<file path="src/rtl/ram_fifo_ctrl.sv">
// ram_fifo_ctrl: pointer, flag and strobe logic for a FIFO built around an
// external single-clock RAM with one cycle of read latency. The requester
// drives write data straight into the RAM. This block hands out addresses,
// tracks occupancy and exports Gray-coded pointers for a synchronizer.
module ram_fifo_ctrl #(
  parameter int ADDR_WIDTH    = 4,
  parameter int AFULL_THRESH  = 12,
  parameter int AEMPTY_THRESH = 2
) (
  input  logic                  clk,
  input  logic                  rst_n,
  input  logic                  wr_en,
  input  logic                  rd_en,
  output logic                  ram_wr_en,
  output logic [ADDR_WIDTH-1:0] ram_wr_addr,
  output logic                  ram_rd_en,
  output logic [ADDR_WIDTH-1:0] ram_rd_addr,
  output logic                  rd_valid,
  output logic                  full,
  output logic                  empty,
  output logic                  almost_full,
  output logic                  almost_empty,
  output logic [ADDR_WIDTH:0]   level,
  output logic [ADDR_WIDTH:0]   wr_ptr_gray,
  output logic [ADDR_WIDTH:0]   rd_ptr_gray,
  output logic                  wr_err,
  output logic                  rd_err
);

  localparam logic [ADDR_WIDTH:0] AFULL_LVL  = (ADDR_WIDTH+1)'(AFULL_THRESH);
  localparam logic [ADDR_WIDTH:0] AEMPTY_LVL = (ADDR_WIDTH+1)'(AEMPTY_THRESH);

  logic [ADDR_WIDTH:0] wr_ptr;
  logic [ADDR_WIDTH:0] rd_ptr;
  logic [ADDR_WIDTH:0] wr_ptr_nxt;
  logic [ADDR_WIDTH:0] rd_ptr_nxt;
  logic [ADDR_WIDTH:0] level_nxt;
  logic                wr_accept;
  logic                rd_accept;
  logic                full_nxt;
  logic                empty_nxt;

  // Accept decisions use the registered flags. Reset masks both so the RAM
  // never sees a strobe while the controller is being cleared.
  always_comb begin
    wr_accept  = wr_en & ~full  & rst_n;
    rd_accept  = rd_en & ~empty & rst_n;
    wr_ptr_nxt = wr_ptr + {{ADDR_WIDTH{1'b0}}, wr_accept};
    rd_ptr_nxt = rd_ptr + {{ADDR_WIDTH{1'b0}}, rd_accept};
    level_nxt  = wr_ptr_nxt - rd_ptr_nxt;
    empty_nxt  = (wr_ptr_nxt == rd_ptr_nxt);
    full_nxt   = (wr_ptr_nxt[ADDR_WIDTH] != rd_ptr_nxt[ADDR_WIDTH]) &&
                 (wr_ptr_nxt[ADDR_WIDTH-1:0] == rd_ptr_nxt[ADDR_WIDTH-1:0]);
  end

  assign ram_wr_en   = wr_accept;
  assign ram_rd_en   = rd_accept;
  assign ram_wr_addr = wr_ptr[ADDR_WIDTH-1:0];
  assign ram_rd_addr = rd_ptr[ADDR_WIDTH-1:0];

  // Register the pointers and everything derived from the post-edge pointer values.
  always_ff @(posedge clk) begin
    if (!rst_n) begin
      wr_ptr       <= '0;
      rd_ptr       <= '0;
      level        <= '0;
      empty        <= 1'b1;
      full         <= 1'b0;
      almost_full  <= 1'b0;
      almost_empty <= 1'b1;
      wr_ptr_gray  <= '0;
      rd_ptr_gray  <= '0;
      rd_valid     <= 1'b0;
      wr_err       <= 1'b0;
      rd_err       <= 1'b0;
    end else begin
      wr_ptr       <= wr_ptr_nxt;
      rd_ptr       <= rd_ptr_nxt;
      level        <= level_nxt;
      empty        <= empty_nxt;
      full         <= full_nxt;
      almost_full  <= (level_nxt >= AFULL_LVL);
      almost_empty <= (level_nxt <= AEMPTY_LVL);
      wr_ptr_gray  <= wr_ptr_nxt ^ (wr_ptr_nxt >> 1);
      rd_ptr_gray  <= rd_ptr_nxt ^ (rd_ptr_nxt >> 1);
      rd_valid     <= rd_accept;
      wr_err       <= wr_en & full;
      rd_err       <= rd_en & empty;
    end
  end

endmodule

</file>
<file path="config.mk">
export PLATFORM = asap7
export DESIGN_NAME = ram_fifo_ctrl
export DESIGN_NICKNAME = d
export VERILOG_FILES = /design/src/rtl/ram_fifo_ctrl.sv
export SDC_FILE = /design/constraint.sdc
export NUM_CORES = 1
export LEC_CHECK = 0
export ABC_AREA = 1
export BUFFER_PORTS_ARGS = -buffer_cell BUFx2_ASAP7_75t_R
export CORE_MARGIN = 2
export CORE_UTILIZATION = 40
export CORNER = BC
export DETAILED_ROUTE_END_ITERATION = 10
export PLACE_DENSITY_LB_ADDON = 0.25
export SETUP_SLACK_MARGIN = 5.0
export SYNTH_ARGS = -nofsm -noshare
export SYNTH_HDL_FRONTEND = slang
export SYNTH_SLANG_ARGS = --single-unit
</file>
<file path="constraint.sdc">
# times in ps, capacitances in fF
create_clock -name clk -period 380 [get_ports clk]
set_input_delay 57 -clock clk [delete_from_list [all_inputs] [get_ports clk]]
set_output_delay 57 -clock clk [all_outputs]
set_load 1 [all_outputs]
</file>
==> impl_metrics.ini, run 1 <==
[status]
status = finished, final reports clean

[global_route]
grt_pass1_wl_microns = 668
grt_usage_pct = 3.75
grt_overflow = 0
grt_start_max_net_pins = 15
grt_pass1_vias = 1416

[die]
ios = 36
die_area_sq_um = 141
core_area_sq_um = 58.8
start_util_pct = 42.1
rows = 28
die-height_microns = 11.9
fp.dieW_microns = 11.9

[routing]
vias = 1467
avgRoutedWirePerCell_microns = 1.46
m2Wirelength_microns = 182
route.m4.wl_microns = 33
dr.pass1.iters = 2
ant_nets = 0
wl_microns = 417
drc = 0
wl_m3_microns = 185
vias_per_cell = 5.13
dr.first_iter.drc_count = 5

[yosys]
syn_area_sq_um = 24.7
synthDistinctLibCells = 28
synth_fp_nets = 195
ys_seq_area_share_pct = 35.4
synthTopCellsByArea = DFFHQNx1 (35%), NOR2x1 (7.8%), XOR2x2 (7.8%)
synth_top_area_share_pct = 35.4
yosys.area.top_type = DFFHQNx1
syn_inst = 189
synth-warning-count = 1
syn_area_per_cell_sq_um = 0.131
synth_seq_cells = 30

[clocking]
clock_latency_ps = 36
root_buffer = BUFx2
cts_hold_buf = 0
path_clk_slew_ps = 21
cts.sinks = 30
cts_setup_buffers = 0
htreeDepth = 2
cts_resized = 0
cts_tree = built
numCtsBuffers = 5
clock_path_buffers = 2

[sta]
max_slew_margin_pct = 62.7
fin_crit_ps = 312
timing.setup.tns_ps = 0
clock.fmax_mhz = 3210
final-max-slew-violation-count = 0
hold_viol = 0
fin_crit_sh_pct = 82.0
finalClockSkew_ps = 2.62
worst_pin_slew_ps = 119
rsz0062_at_grt = no
setup_violations = 0

[layout]
antennaDiodeCount = 0
drive_gt1_share_pct = 38.3
fin_util_pct = 50.2
area_delta_synth_final_pct = 19.3
fillCellCount = 307
fin_cells = 286
nets = 235

[worst_setup_path]
crit_chain = BUFx2 -> NAND2x2 -> NOR2x2 -> NAND2x1 -> AND2x2 -> NOR2x1 -> INVx1 -> FAx1 -> FAx1 -> INVx1 -> OA21x2 -> AOI21x1 -> AOI21x1
critPathTopFamily = adder cells
worst-path-max-fanout = 10
worstSetupPathType = in -> reg
crit_slowest_cell = FAx1
startpoint_type = input pin
cp.arrival_ps = 337
critPathBufInv = 3
cpPeakStageDelay_ps = 72
cp.required_ps = 406
crit_path_end_kind = flop

[min_path]
hp-class = in -> reg

[power]
leakagePower_nw = 18.9
p_per_area_mw_per_mm2 = 8860
vdd_drop_max_mv = 2.06

[run]
max_cap_violations = 0

[placed_design]
dp_cells = 278
dp_hpwl_microns = 353
place_congestion = 0.568
port_buffers = 35
power breakdown:
part	internal [W]	leakage (nW)	switching (W)
clock	0.0000450	0.576	0.0000418
combinational	0.0000199	13.5	0.0000244
sequential	0.000127	4.87	0.00000327
tightest hold or removal path, stage by stage:
cell     delay [ps]
BUFx2            13
NAND2x2           9
NOR2x1            7
routing by layer:
metal / GRT usage [%] / share of wire [%]
M7: 0 / 0
M3: 6.86 / 44
M4: 2.08 / 7.9
M6: 0 / 0
M2: 8.35 / 44
M5: 1.10 / 3.6
state kept, by name, summed over array words and instances (netlist names), 4 cells and up:
register / cells
level: 5
rd_ptr: 4
rd_ptr_gray: 5
wr_ptr: 4
wr_ptr_gray: 5
cell usage after synthesis, drive strengths merged:
cell type / n
AND2: 8
AND3: 4
AO21: 1
AOI21: 9
BUF: 4
DFFHQN: 30
FA: 2
INV: 37
MAJ: 2
NAND2: 25
NAND3: 6
NOR2: 25
NOR3: 3
OA21: 7
OA22: 1
OAI21: 10
XNOR2: 2
XOR2: 13
area by class of cell:
class	instances	area, sq um	share of cell area (%)
Multi-Input combinational cell	118	13.9	47.3
Sequential cell	30	8.75	29.7
Clock buffer	8	0.787	2.67
Inverter	37	1.66	5.64
Timing Repair Buffer	37	2.73	9.24
Tap cell	56	1.63	5.54
worst paths after layout:
kind,from,slack [ps],endpoint,depth (start not counted)
max,rst_n,68,almost_empty$_SDFF_PN1_,13
min,rd_en,37,rd_valid$_SDFF_PN0_,3
max reg2reg,empty$_SDFF_PN1_,72,almost_empty$_SDFF_PN1_,12
min reg2reg,full$_SDFF_PN0_,44,wr_err$_SDFF_PN0_,1
per-stage QoR:
stage / area [sq um] / setup WS [ps] / hold slack (ps) / power (W)
floorplan: 24.7 / 49.2 / 42.9 / 0.000169
global placement: 28.7 / 36.1 / 43.9 / 0.000180
detailed placement: 28.7 / 28.3 / 44.4 / 0.000180
CTS: 29.5 / 68.1 / 37.0 / 0.000264
global route: 29.5 / 55.4 / 36.8 / 0.000270
finish: 29.5 / 68.3 / 37.4 / 0.000261
cells in the final DEF (no fill, tap or decap), drive strengths merged:
cell / Yosys / final
NAND3: 6 / 6
OA22: 1 / 1
NOR2: 25 / 25
DFFHQN: 30 / 30
FA: 2 / 2
AND3: 4 / 4
INV: 37 / 37
AO21: 1 / 1
BUF: 4 / 45
AOI21: 9 / 9
MAJ: 2 / 2
OAI21: 10 / 10
AND2: 8 / 8
XNOR2: 2 / 2
NAND2: 25 / 25
NOR3: 3 / 3
OA21: 7 / 7
XOR2: 13 / 13
kinds of logic (layout without fill, tap and decap cells):
group	Yosys count	in the layout	synth area share [%]
DFF	30	30	35.4
buffers and inverters	41	82	8.25
adders and majority gates	4	4	2.71
AOI/OAI and AO/OA	28	28	12.8
xor gates and xnor gates	15	15	9.85
and+or+nand+nor	71	71	31.0
Power figures use the tool's default switching activity.
==> run 2, diff against run 1 <==
==> constraint.sdc (replaced) <==
# times in ps, capacitances in fF
create_clock -name clk -period 290 [get_ports clk]
set_input_delay 43.5 -clock clk [delete_from_list [all_inputs] [get_ports clk]]
set_output_delay 43.5 -clock clk [all_outputs]
set_load 1 [all_outputs]
==> impl_metrics.ini, run 2 (synthesis results as in run 1) <==
[min_path]
hp-class = in -> reg
hold_depth = 3
hp-start = rd_en
whs_endpoint = rd_valid$_SDFF_PN0_

[clocking]
htreeDepth = 2
numCtsBuffers = 5
clock_latency_ps = 37
cts_setup_buffers = 0
cts_resized = 0
cts_hold_buf = 0
cts_tree = built
clock_path_buffers = 2
path_clk_slew_ps = 22
cts.sinks = 30
root_buffer = BUFx2

[worst_setup_path]
reg2reg_slack_ps = 26
cp_common_cell = INVx1
worst_r2r_startpoint = full$_SDFF_PN0_
crit_chain = INVx1 -> NOR2x2 -> NOR2x1 -> NOR2x1 -> INVx1 -> NAND2x1 -> FAx1 -> FAx1 -> INVx1 -> OA21x2 -> AOI21x1 -> AOI21x1
cpPeakStageDelay_ps = 55
crit_path_end_kind = flop
worst-path-max-fanout = 3
cp.required_ps = 320
startpoint_type = flop
critPathBufInv = 3
critPathTopFamily = adder cells
crit_slowest_cell = FAx1
reg2reg_depth = 12
worstSetupPathType = reg -> reg
cp.arrival_ps = 294
r2r-end = almost_empty$_SDFF_PN1_

[die]
rows = 28
ios = 36
fp.dieW_microns = 11.9
core_area_sq_um = 58.8
die_area_sq_um = 141
die-height_microns = 11.9
start_util_pct = 42.1

[power]
switching_share_pct = 27.6
p_switching_w = 0.0000925
power_frac_comb_pct = 18.0
p_per_area_mw_per_mm2 = 11100
p_int_w = 0.000242
p_seq_share_pct = 51.1
vdd_drop_max_mv = 2.29
p_clk_share_pct = 30.9
leakagePower_nw = 19.6

[sta]
timing.setup.tns_ps = 0
hold_viol = 0
max_slew_margin_pct = 75.3
worst_pin_slew_ps = 78.9
finalClockSkew_ps = 3.20
fin_crit_ps = 264
setup_violations = 0
fin_crit_sh_pct = 91.1
final-max-slew-violation-count = 0
rsz0062_at_grt = no
clock.fmax_mhz = 3780

[layout]
mostFrequentLayoutCells = BUFx2 (40), INVx1 (35), DFFHQNx1 (30)
drive_gt1_share_pct = 40.3
layout.cells.most_common = BUFx2
final_cell_area_sq_um = 30.1
area_delta_synth_final_pct = 21.6
nets = 241
reg_top3 = level (5), rd_ptr_gray (5), wr_ptr_gray (5)
antennaDiodeCount = 0
fillCellCount = 325

[run]
max_cap_violations = 0

[global_route]
grt_start_max_net_pins = 15
grt_overflow = 0
grt_usage_pct = 3.83
grt_pass1_wl_microns = 688
grt_pass1_vias = 1452

[routing]
m2Wirelength_microns = 176
dr.max_layer_used = M5
wl_microns = 416
ant_nets = 0
vias = 1516
vias_per_cell = 5.19
wl_m3_microns = 193
route.m4.wl_microns = 33
dr.pass1.iters = 2
drc = 0
avgRoutedWirePerCell_microns = 1.42
dr.first_iter.drc_count = 20

[placed_design]
dp_hpwl_microns = 355
port_buffers = 35
placed_cell_area_sq_um = 29.3
place_congestion = 0.566

[status]
status = finished, final reports clean
==> run 2: power by group through the flow <==
| stage | registers, W | clock network, W | logic [W] |
|---|---|---|---|
| final | 0.000171 | 0.000104 | 0.0000603 |
| after global routing | 0.000171 | 0.000111 | 0.0000637 |
| after CTS | 0.000171 | 0.000106 | 0.0000614 |
| after detailed placement | 0.000177 | 0 | 0.0000611 |
| after global placement | 0.000177 | 0 | 0.0000612 |
| after floorplan | 0.000177 | 0 | 0.0000458 |
==> run 2: how the worst max path moves through the flow <==
stage	end	cells past startpoint	start
2_1_floorplan	almost_empty$_SDFF_PN1_	13	rst_n
3_3_place_gp	almost_empty$_SDFF_PN1_	13	rst_n
3_5_place_dp	almost_empty$_SDFF_PN1_	13	rst_n
4_1_cts	almost_empty$_SDFF_PN1_	12	full$_SDFF_PN0_
5_1_grt	almost_empty$_SDFF_PN1_	12	full$_SDFF_PN0_
6_report	almost_empty$_SDFF_PN1_	12	full$_SDFF_PN0_
==> run 2: final cells by class <==
cell class | count | area, sq um | share of cell area, %
multi-input combinational | 118 | 14.1 | 46.8
sequential | 30 | 8.75 | 29.1
timing repair buffer | 43 | 3.25 | 10.8
inverter | 37 | 1.66 | 5.53
tap | 56 | 1.63 | 5.43
clock buffer | 8 | 0.714 | 2.38
==> run 2: worst register-to-register path, stage delays in order, from the launching register on <==
cell and delay (ps):
DFFHQNx1 53, INVx1 18, NOR2x2 13, NOR2x1 10
NOR2x1 14, INVx1 13, NAND2x1 14, FAx1 22
FAx1 55, INVx1 11, OA21x2 17, AOI21x1 8
AOI21x1 9
==> run 2: stage by stage <==
stage / cells / total power, W / worst slack [ps] / utilization [%] / hold slack, ps
2_1_floorplan: 189 / 0.000223 / -20.5 / - / 42.9
3_3_place_gp: 284 / 0.000239 / 9.65 / 49.9 / 45.3
3_5_place_dp: 284 / 0.000239 / 5.84 / 49.9 / 45.4
4_1_cts: 292 / 0.000338 / 24.5 / 51.1 / 25.8
5_1_grt: 292 / 0.000346 / 14.0 / 51.1 / 24.6
6_report: 292 / 0.000335 / 25.7 / 51.1 / 26.2
==> run 2: layer usage <==
metal / vias up / global-route usage (%)
M7: - / 0
M6: 0 / 0
M5: 0 / 0.980
M4: 20 / 1.85
M3: 59 / 7.52
M2: 785 / 8.30
M1: 652 / -
